`src/rtl/fl_arb_pkg.sv`:
```
`timescale 1ns/1ps
// Shared definitions for the FrameLink arbitration blocks: width helper,
// arbiter state type and the supported port-count ceiling.
package fl_arb_pkg;

    localparam int C_MAX_PORTS = 16;

    typedef enum logic [0:0] {
        IDLE   = 1'b0,
        LOCKED = 1'b1
    } t_arb_state;

    // Ceiling log2 with a floor of 1, so single-bit fields never collapse to zero width.
    function automatic int log2(input int n);
        int r;
        r = 32'sd1;
        while ((32'sd1 <<< r) < n) begin
            r = r + 32'sd1;
        end
        return r;
    endfunction

endpackage

```
`src/rtl/fl_rr_pick.sv`:
```
`timescale 1ns/1ps
// Rotating priority encoder: returns the first requesting index found when
// scanning from ptr upward, wrapping from PORTS-1 back to 0.
module fl_rr_pick
    import fl_arb_pkg::*;
#(
    parameter int PORTS     = 4,
    parameter int SEL_WIDTH = log2(PORTS)
) (
    input  logic [PORTS-1:0]     req,
    input  logic [SEL_WIDTH-1:0] ptr,
    output logic [SEL_WIDTH-1:0] pick,
    output logic                 valid
);

    logic [SEL_WIDTH:0]   sum_s;
    logic [SEL_WIDTH-1:0] idx_s;
    logic                 hit_s;

    // Scan from farthest to nearest so the closest request to ptr wins last.
    always_comb begin
        pick  = '0;
        valid = 1'b0;
        sum_s = '0;
        idx_s = '0;
        hit_s = 1'b0;
        for (int k = PORTS - 1; k >= 0; k--) begin
            sum_s = {1'b0, ptr} + (SEL_WIDTH + 1)'(k);
            sum_s = (sum_s >= (SEL_WIDTH + 1)'(PORTS)) ? (sum_s - (SEL_WIDTH + 1)'(PORTS)) : sum_s;
            idx_s = sum_s[SEL_WIDTH-1:0];
            hit_s = req[idx_s];
            pick  = hit_s ? idx_s : pick;
            valid = valid | hit_s;
        end
    end

endmodule

```
`src/rtl/fl_rr_arbiter.sv`:
```
`timescale 1ns/1ps
// FrameLink round-robin arbiter: grants a port only at SOF and holds it until
// that frame's EOF word has left on TX. Datapath is a zero-latency mux.
module fl_rr_arbiter
    import fl_arb_pkg::*;
#(
    parameter int PORTS      = 4,
    parameter int DATA_WIDTH = 32,
    parameter int REM_WIDTH  = log2(DATA_WIDTH / 32'sd8),
    parameter int SEL_WIDTH  = log2(PORTS)
) (
    input  logic                          CLK,
    input  logic                          RESET_N,
    input  logic [PORTS-1:0]              PORT_EN,
    input  logic [PORTS*DATA_WIDTH-1:0]   RX_DATA,
    input  logic [PORTS*REM_WIDTH-1:0]    RX_REM,
    input  logic [PORTS-1:0]              RX_SOF_N,
    input  logic [PORTS-1:0]              RX_EOF_N,
    input  logic [PORTS-1:0]              RX_SOP_N,
    input  logic [PORTS-1:0]              RX_EOP_N,
    input  logic [PORTS-1:0]              RX_SRC_RDY_N,
    output logic [PORTS-1:0]              RX_DST_RDY_N,
    output logic [DATA_WIDTH-1:0]         TX_DATA,
    output logic [REM_WIDTH-1:0]          TX_REM,
    output logic                          TX_SOF_N,
    output logic                          TX_EOF_N,
    output logic                          TX_SOP_N,
    output logic                          TX_EOP_N,
    output logic                          TX_SRC_RDY_N,
    input  logic                          TX_DST_RDY_N,
    output logic [SEL_WIDTH-1:0]          TX_PORT
);

    t_arb_state           state_r, state_nxt_s;
    logic [SEL_WIDTH-1:0] ptr_r, ptr_nxt_s;
    logic [SEL_WIDTH-1:0] lock_sel_r, lock_sel_nxt_s;

    logic [PORTS-1:0]     req_s;
    logic [SEL_WIDTH-1:0] pick_s;
    logic                 pick_valid_s;
    logic [SEL_WIDTH-1:0] sel_s;
    logic [SEL_WIDTH-1:0] sel_inc_s;
    logic                 grant_s;
    logic [PORTS-1:0]     onehot_s;
    logic                 tx_xfer_s;

    // Only a port offering a valid SOF word may win a new grant.
    assign req_s = PORT_EN & ~RX_SRC_RDY_N & ~RX_SOF_N;

    fl_rr_pick #(
        .PORTS     (PORTS),
        .SEL_WIDTH (SEL_WIDTH)
    ) u_pick (
        .req   (req_s),
        .ptr   (ptr_r),
        .pick  (pick_s),
        .valid (pick_valid_s)
    );

    // Select source: the locked port unconditionally, otherwise the live pick.
    always_comb begin
        sel_s   = '0;
        grant_s = 1'b0;
        if (state_r == LOCKED) begin
            sel_s   = lock_sel_r;
            grant_s = 1'b1;
        end else begin
            sel_s   = pick_s;
            grant_s = pick_valid_s;
        end
    end

    assign sel_inc_s = (sel_s == SEL_WIDTH'(PORTS - 1)) ? '0 : (sel_s + SEL_WIDTH'(1));

    // One-hot AND-OR mux of the selected RX channel onto TX.
    always_comb begin
        onehot_s = '0;
        TX_DATA  = '0;
        TX_REM   = '0;
        for (int i = 0; i < PORTS; i++) begin
            onehot_s[i] = (sel_s == SEL_WIDTH'(i));
            TX_DATA     = TX_DATA | ({DATA_WIDTH{onehot_s[i]}} & RX_DATA[i*DATA_WIDTH +: DATA_WIDTH]);
            TX_REM      = TX_REM | ({REM_WIDTH{onehot_s[i]}} & RX_REM[i*REM_WIDTH +: REM_WIDTH]);
        end
    end

    assign TX_SOF_N     = ~|(onehot_s & ~RX_SOF_N);
    assign TX_EOF_N     = ~|(onehot_s & ~RX_EOF_N);
    assign TX_SOP_N     = ~|(onehot_s & ~RX_SOP_N);
    assign TX_EOP_N     = ~|(onehot_s & ~RX_EOP_N);
    // Handshakes are held off while in reset so a truncated frame cannot leak through.
    assign TX_SRC_RDY_N = ~(RESET_N & grant_s & (|(onehot_s & ~RX_SRC_RDY_N)));
    assign RX_DST_RDY_N = ~({PORTS{RESET_N & grant_s & ~TX_DST_RDY_N}} & onehot_s);
    assign TX_PORT      = sel_s & {SEL_WIDTH{RESET_N}};
    assign tx_xfer_s    = ~TX_SRC_RDY_N & ~TX_DST_RDY_N;

    // Next-state: lock on a multi-word frame start, rotate ptr past the port at EOF.
    always_comb begin
        state_nxt_s    = state_r;
        ptr_nxt_s      = ptr_r;
        lock_sel_nxt_s = lock_sel_r;
        case (state_r)
            IDLE: begin
                if (tx_xfer_s && (TX_EOF_N == 1'b0)) begin
                    ptr_nxt_s = sel_inc_s;
                end else if (tx_xfer_s) begin
                    state_nxt_s    = LOCKED;
                    lock_sel_nxt_s = sel_s;
                end else begin
                    state_nxt_s = IDLE;
                end
            end
            LOCKED: begin
                if (tx_xfer_s && (TX_EOF_N == 1'b0)) begin
                    state_nxt_s = IDLE;
                    ptr_nxt_s   = sel_inc_s;
                end else begin
                    state_nxt_s = LOCKED;
                end
            end
            default: begin
                state_nxt_s = IDLE;
            end
        endcase
    end

    // Arbiter state, rotation pointer and locked port.
    always_ff @(posedge CLK or negedge RESET_N) begin
        if (!RESET_N) begin
            state_r    <= IDLE;
            ptr_r      <= '0;
            lock_sel_r <= '0;
        end else begin
            state_r    <= state_nxt_s;
            ptr_r      <= ptr_nxt_s;
            lock_sel_r <= lock_sel_nxt_s;
        end
    end

endmodule
```
`config.mk`:
```
export PLATFORM = ihp-sg13g2
export DESIGN_NAME = fl_rr_arbiter
export DESIGN_NICKNAME = d
export VERILOG_FILES = /design/src/rtl/fl_arb_pkg.sv /design/src/rtl/fl_rr_pick.sv /design/src/rtl/fl_rr_arbiter.sv
export SDC_FILE = /design/constraint.sdc
export NUM_CORES = 1
export LEC_CHECK = 0
export BUFFER_PORTS_ARGS = -buffer_cell sg13g2_buf_2
export CAP_MARGIN = 30
export CORE_MARGIN = 20
export CORE_UTILIZATION = 34
export CTS_CLUSTER_DIAMETER = 30
export DETAILED_ROUTE_END_ITERATION = 16
export GPL_ROUTABILITY_DRIVEN = 0
export GPL_TIMING_DRIVEN = 0
export PLACE_DENSITY = 0.91
export SLEW_MARGIN = 20
export SYNTH_ARGS = -nofsm -noshare
export SYNTH_HDL_FRONTEND = slang
export SYNTH_HIERARCHICAL = 1
export SYNTH_SLANG_ARGS = --single-unit
export TNS_END_PERCENT = 100
```
`constraint.sdc`:
```
create_clock -name CLK -period 2.6 [get_ports CLK]
set_input_delay 0.26 -clock CLK [delete_from_list [all_inputs] [get_ports CLK]]
set_output_delay 0.26 -clock CLK [all_outputs]
set_load 0.05 [all_outputs]
```
==> flow_summary.toml, run 1 <==
[global_routing]
use_metal3_pct = 15.3
grt_pass1_wl_um = 17200
grt_pass1_vias = 2034
track_usage_pct = 10.6
grt_antenna_before_repair = 0
grtUsagemetal4_pct = 0.369
overflow = 0
grt.busiest_layer = "Metal2"
use_metal2_pct = 28.4
grt_max_degree = 9

[setup_path]
cp-end-kind = "output port"
crit_arrival_ps = 2140
rrSetupSlack_ps = 750
timing.rr.end = "lock_sel_r[0]"
worstReg2RegStart = "ptr_r[1]"
crit_type = "in -> out"
rr_worst_depth = 8
required_ps = 2340
crit_path_start_kind = "primary input"
crit_fanout = 8

[clock_tree]
cts.clk_slew.worst_paths_ps = 30
numClockSinks = 5
clockBufferDepth = 2
cts_buffers = 3
htreeDepth = 1
worstSkewPairLatency_ps = 160
cts_root_buf = "buf_4"
cts_tree = "built"

[sta]
hold_ws_ps = 323
drv_fanout = 0
finalSetupTns_ps = 0
final-max-slew-violation-count = 0
min_period_over_period_pct = 92.4
finalSetupViolCount = 0
rsz0062_at_grt = "false"
slew_headroom_pct = 85.7
max_freq_mhz = 416
finalHoldViolCount = 0
min_period_ps = 2400
finClkSkew_ps = 0.182
max_slew.worst_pin.slew_ps = 359

[floorplan]
ios = 208
die_x_um = 123
die-area_sq_mm = 0.0152
rows = 21
die_y_um = 123
initial_utilization_pct = 35.9
n_tap_cell = 0
coreArea_sq_mm = 0.00655

[drt]
dr.pass1.iters = 5
route.metal4.wl_um = 241
drc = 0
detail_route.vias_per_cell = 5.72
dr_total_vias = 1836
wl_metal3_um = 4940
wl_um = 12200
ant_nets = 0
drt_iter0_drc = 68
wl_per_cell_um = 38.0
drt-metal2-wl_um = 7000

[cells_and_area]
area_growth_pct = 86.0
layout_commonest_cell = "buf_2"
nets = 485
n_fill_cell = 318
layout-drive-gt1-share_pct = 70.1
final_cell_mix = "buf_2, mux4_1, buf_1, mux2_1, inv_1"
fin_cells = 321
diodes = 0

[synthesis]
synthMuxAreaShare_pct = 70.2
synth_cell_types = 23
netlist_area_sq_mm = 0.00235
avgSynthCellArea_sq_um = 23.8
synthSimpleGateAreaFrac_pct = 10.3
synthCells = 99
synth_nets = 262
synth_seq_cells = 5
synth_comb_area_leader = "multiplexers"
ys_warn_count = 4
seq_area_frac_synth_pct = 10.4
synth_compound_area_share_pct = 3.55
synth_xor_xnor_area_share_pct = 0.617

[place]
hpwl_um = 11100
portBuffers = 207
dp.cells = 315

[worst_hold_path]
min_to = "lock_sel_r[1]"
min_path_cells = 1
min-delay-start = "lock_sel_r[1]"
hp-class = "reg -> reg"

[pwr]
power_density_mw_per_mm2 = 439
ir_worst_vdd_mv = 3.66
cellLeakagePower_nw = 174

[job]
maxCapViolations = 0

[run_status]
status = "complete, no violations"
[metrics by stage]
step / util (%) / total power [mW] / area (sq um) / setup WS, ps
after floorplan: - / 1.42 / 2350 / 554
after global placement: 64.6 / 1.80 / 4230 / 185
after detailed placement: 65.6 / 1.85 / 4300 / -206
after CTS: 66.5 / 1.92 / 4360 / 58.4
after global routing: 66.8 / 1.99 / 4380 / 53.5
final: 66.8 / 1.92 / 4380 / 198
[report_power, final]
group	internal [mW]	switching [mW]	total, mW
combinational	0.781	0.884	1.66
sequential	0.156	0.0337	0.189
clock	0.0432	0.0236	0.0669
[flip-flops by register name, indices dropped and copies added, names as in the netlist]
| register | count |
|---|---|
| lock_sel_r | 2 |
| state_r | 1 |
| ptr_r | 2 |
[metal layers]
metal	share of wire (%)	vias to the layer above
Metal5	0	-
Metal4	2.0	0
Metal3	41	42
Metal2	57	869
Metal1	-	925
[critical path: stages]
cell,delay [ps]
buf_2,50
inv_1,40
nor3_2,180
nand3b_1,130
o21ai_1,50
a221oi_1,150
buf_2,130
mux2_1,100
buf_2,80
buf_2,160
buf_1,140
buf_1,240
mux4_1,300
buf_2,150
[layout make-up]
| type | instances | area [sq um] | area share, % |
|---|---|---|---|
| Buffer | 10 | 88.9 | 2.03 |
| Timing Repair Buffer | 218 | 1970 | 44.9 |
| Inverter | 5 | 27.2 | 0.622 |
| Clock buffer | 3 | 43.5 | 0.995 |
| Clock inverter | 1 | 5.44 | 0.124 |
| Multi-Input combinational cell | 79 | 2000 | 45.7 |
| Sequential cell | 5 | 245 | 5.60 |
[Yosys cell counts]
| cell | number | share of area (%) |
|---|---|---|
| nor3_2 | 1 | 0.69 |
| dfrbpq_1 | 5 | 10 |
| nand3b_1 | 3 | 1.6 |
| nand3_1 | 2 | 0.77 |
| buf_4 | 1 | 0.62 |
| nor4_2 | 1 | 0.93 |
| o21ai_1 | 3 | 1.2 |
| buf_2 | 5 | 1.9 |
| nand2b_1 | 2 | 0.77 |
| xor2_1 | 1 | 0.62 |
| buf_1 | 4 | 1.2 |
| a21oi_1 | 3 | 1.2 |
| mux4_1 | 40 | 65 |
| and2_1 | 2 | 0.77 |
| mux2_1 | 7 | 5.4 |
| inv_1 | 5 | 1.2 |
| or2_1 | 2 | 0.77 |
| nor2b_1 | 1 | 0.39 |
| nor3_1 | 4 | 1.5 |
| nor2_1 | 3 | 0.93 |
| a221oi_1 | 2 | 1.2 |
| nor2b_2 | 1 | 0.54 |
| or4_1 | 1 | 0.62 |
[timing repair]
item                       CTS  global route
hold buffers                 0             0
pin swaps                    0             1
setup endpoints to repair   26            32
resized for setup            4             1
setup buffers                0             2
[worst max path at each step]
stage / startpoint / end / slack (ps) / cells past startpoint
final: PORT_EN[3] / TX_REM[0] / 200 / 14
after CTS: RX_SOF_N[3] / TX_REM[0] / 60 / 12
after detailed placement: RX_SOF_N[3] / TX_DATA[22] / -210 / 12
after floorplan: PORT_EN[3] / RX_DST_RDY_N[1] / 550 / 9
after global routing: RX_SRC_RDY_N[3] / TX_REM[0] / 50 / 13
after global placement: RX_SOF_N[3] / TX_REM[0] / 190 / 10
[cell families (layout without fill, tap and decap cells)]
group                  Yosys count  in the layout
buffers and inverters           15            237
XOR/XNOR                         1              1
AO/OA/AOI/OAI                    8              8
multiplexers                    47             47
flip-flops                       5              5
AND/OR/NAND/NOR                 23             23
Power figures use the tool's default switching activity.
==> inputs of run 2 (changes only) <==
--- a/config.mk
+++ b/config.mk
@@ -8,12 +8,13 @@
 export BUFFER_PORTS_ARGS = -buffer_cell sg13g2_buf_2
 export CAP_MARGIN = 30
 export CORE_MARGIN = 20
-export CORE_UTILIZATION = 34
+export CORE_UTILIZATION = 30
 export CTS_CLUSTER_DIAMETER = 30
 export DETAILED_ROUTE_END_ITERATION = 16
 export GPL_ROUTABILITY_DRIVEN = 0
 export GPL_TIMING_DRIVEN = 0
-export PLACE_DENSITY = 0.91
+export PLACE_DENSITY = 0.83
+export RECOVER_POWER = 100
 export SLEW_MARGIN = 20
 export SYNTH_ARGS = -nofsm -noshare
 export SYNTH_HDL_FRONTEND = slang
==> flow_summary.toml, run 2 (synthesis gave the netlist of run 1 again) <==
[run_status]
status = "complete, no violations"

[cells_and_area]
n_fill_cell = 398
largestRegisters = "lock_sel_r x2, ptr_r x2, state_r x1"
area_growth_pct = 85.4
seq_area_sq_um = 245
final_cell_mix = "buf_2, mux4_1, buf_1, mux2_1, inv_1"
layout-drive-gt1-share_pct = 68.8
nets = 485
diodes = 0
multiInputGateArea_sq_mm = 0.00199
stdcell_area_sq_mm = 0.00436
fin_cells = 321
final_util_pct = 59.4
layout_commonest_cell = "buf_2"

[clock_tree]
cts_buffers = 3
cts_tree = "built"
cts_root_buf = "buf_4"
clockBufferDepth = 2
numClockSinks = 5
cts.clk_slew.worst_paths_ps = 30
htreeDepth = 1
worstSkewPairLatency_ps = 160

[drt]
ant_nets = 0
dr.pass1.iters = 4
wl_um = 12500
drt-metal2-wl_um = 6900
drt_iter0_drc = 93
route.metal4.wl_um = 296
wl_metal3_um = 5300
detail_route.vias_per_cell = 5.44
drc = 0
wl_per_cell_um = 38.9
routed.top_layer = "Metal4"
dr_total_vias = 1745

[setup_path]
crit_fanout = 8
rrSetupSlack_ps = 630
path_depth = 13
cp-end-kind = "output port"
rr_worst_depth = 10
setup.worst_path.start = "RX_SOF_N[3]"
path_cells = "buf_2, nor3_2, nand3b_1, o21ai_1, a221oi_1, buf_2, mux2_1, buf_2, buf_1, buf_2, buf_2, mux4_1, buf_2"
critical_path.most_common_cell = "buf_2"
crit_type = "in -> out"
max_stage_delay_ps = 290
timing.rr.end = "ptr_r[0]"
crit_arrival_ps = 2200
endpoint = "TX_DATA[17]"
slowest_stage = "mux4_1"
required_ps = 2340
path_buf_inv = 7
worstReg2RegStart = "ptr_r[1]"
path_delay_family = "buffers and inverters"
crit_path_start_kind = "primary input"

[sta]
final-max-slew-violation-count = 0
finalHoldViolCount = 0
drv_fanout = 0
min_period_over_period_pct = 94.6
max_slew.worst_pin.slew_ps = 371
hold_ws_ps = 321
slew_headroom_pct = 85.2
finClkSkew_ps = 0.504
finalSetupViolCount = 0
min_period_ps = 2460
max_freq_mhz = 407

[pwr]
switching_share_pct = 48.9
seq_power_share_pct = 9.8
combPwrFrac_pct = 86.8
clkPwrFrac_pct = 3.4
p_sw_uw = 937
p_int_uw = 978
cellLeakagePower_nw = 222
ir_worst_vdd_mv = 3.77
power_density_mw_per_mm2 = 439
power_mw = 1.92

[place]
hpwl_um = 11600
place_area_sq_mm = 0.00430
portBuffers = 207
dp.cells = 315

[global_routing]
grt_max_degree = 9
grt_antenna_before_repair = 0
overflow = 0
track_usage_pct = 10.0
grt_pass1_vias = 1888
grt_pass1_wl_um = 17000

[job]
maxCapViolations = 0

[worst_hold_path]
hp-class = "reg -> reg"

[floorplan]
coreArea_sq_mm = 0.00734
die_x_um = 129
rows = 22
initial_utilization_pct = 32.0
n_tap_cell = 0
die_y_um = 129
ios = 208
die-area_sq_mm = 0.0165
## run 2: changes by cell type in the layout (fill, tap and decap cells not counted)
cell    delta
nor3_2     -1
buf_2      -3
nor3_1     +1
buf_1      +3
## run 2: area by class of cell
cell class,instances,area share [%]
multi-input combinational,79,45.7
timing repair buffer,218,44.9
sequential,5,5.61
buffer,10,2.04
clock buffer,3,0.998
inverter,5,0.624
clock inverter,1,0.125
## run 2: how the worst min path moves through the flow
| stage | from | endpoint | slack [ps] | cells after the start |
|---|---|---|---|---|
| 6_report | lock_sel_r[1] | lock_sel_r[1] | 320 | 1 |
| 5_1_grt | lock_sel_r[1] | lock_sel_r[1] | 340 | 1 |
| 4_1_cts | lock_sel_r[1] | lock_sel_r[1] | 320 | 1 |
| 3_5_place_dp | lock_sel_r[1] | lock_sel_r[1] | 320 | 1 |
| 3_3_place_gp | lock_sel_r[1] | lock_sel_r[1] | 310 | 1 |
| 2_1_floorplan | lock_sel_r[1] | lock_sel_r[1] | 300 | 1 |
## run 2: timing repair
action | CTS | global route
resized for setup | 4 | 0
setup endpoints to repair | 26 | 29
setup buffers | 0 | 2
hold buffers | 0 | 0
pin swaps | 0 | 1
## run 2: metal layers
layer / global-route usage, % / vias to the layer above
Metal1: - / 927
Metal2: 25.9 / 778
Metal3: 15.4 / 40
Metal4: 0.173 / 0
Metal5: 0 / -
## run 2: through the flow
step	setup TNS [ps]	worst slack, ps
3_3_place_gp	0	274
3_5_place_dp	-5300	-236
2_1_floorplan	0	554
5_1_grt	-40.2	-18.4
6_report	0	140
4_1_cts	0	46.1
## run 2: power groups by stage
stage	sequential, mW	combinational, mW	clock [mW]
after floorplan	0.179	1.24	0
after global placement	0.186	1.61	0
after CTS	0.187	1.67	0.0679
after global routing	0.191	1.72	0.0728
after detailed placement	0.188	1.67	0
final	0.187	1.66	0.0660
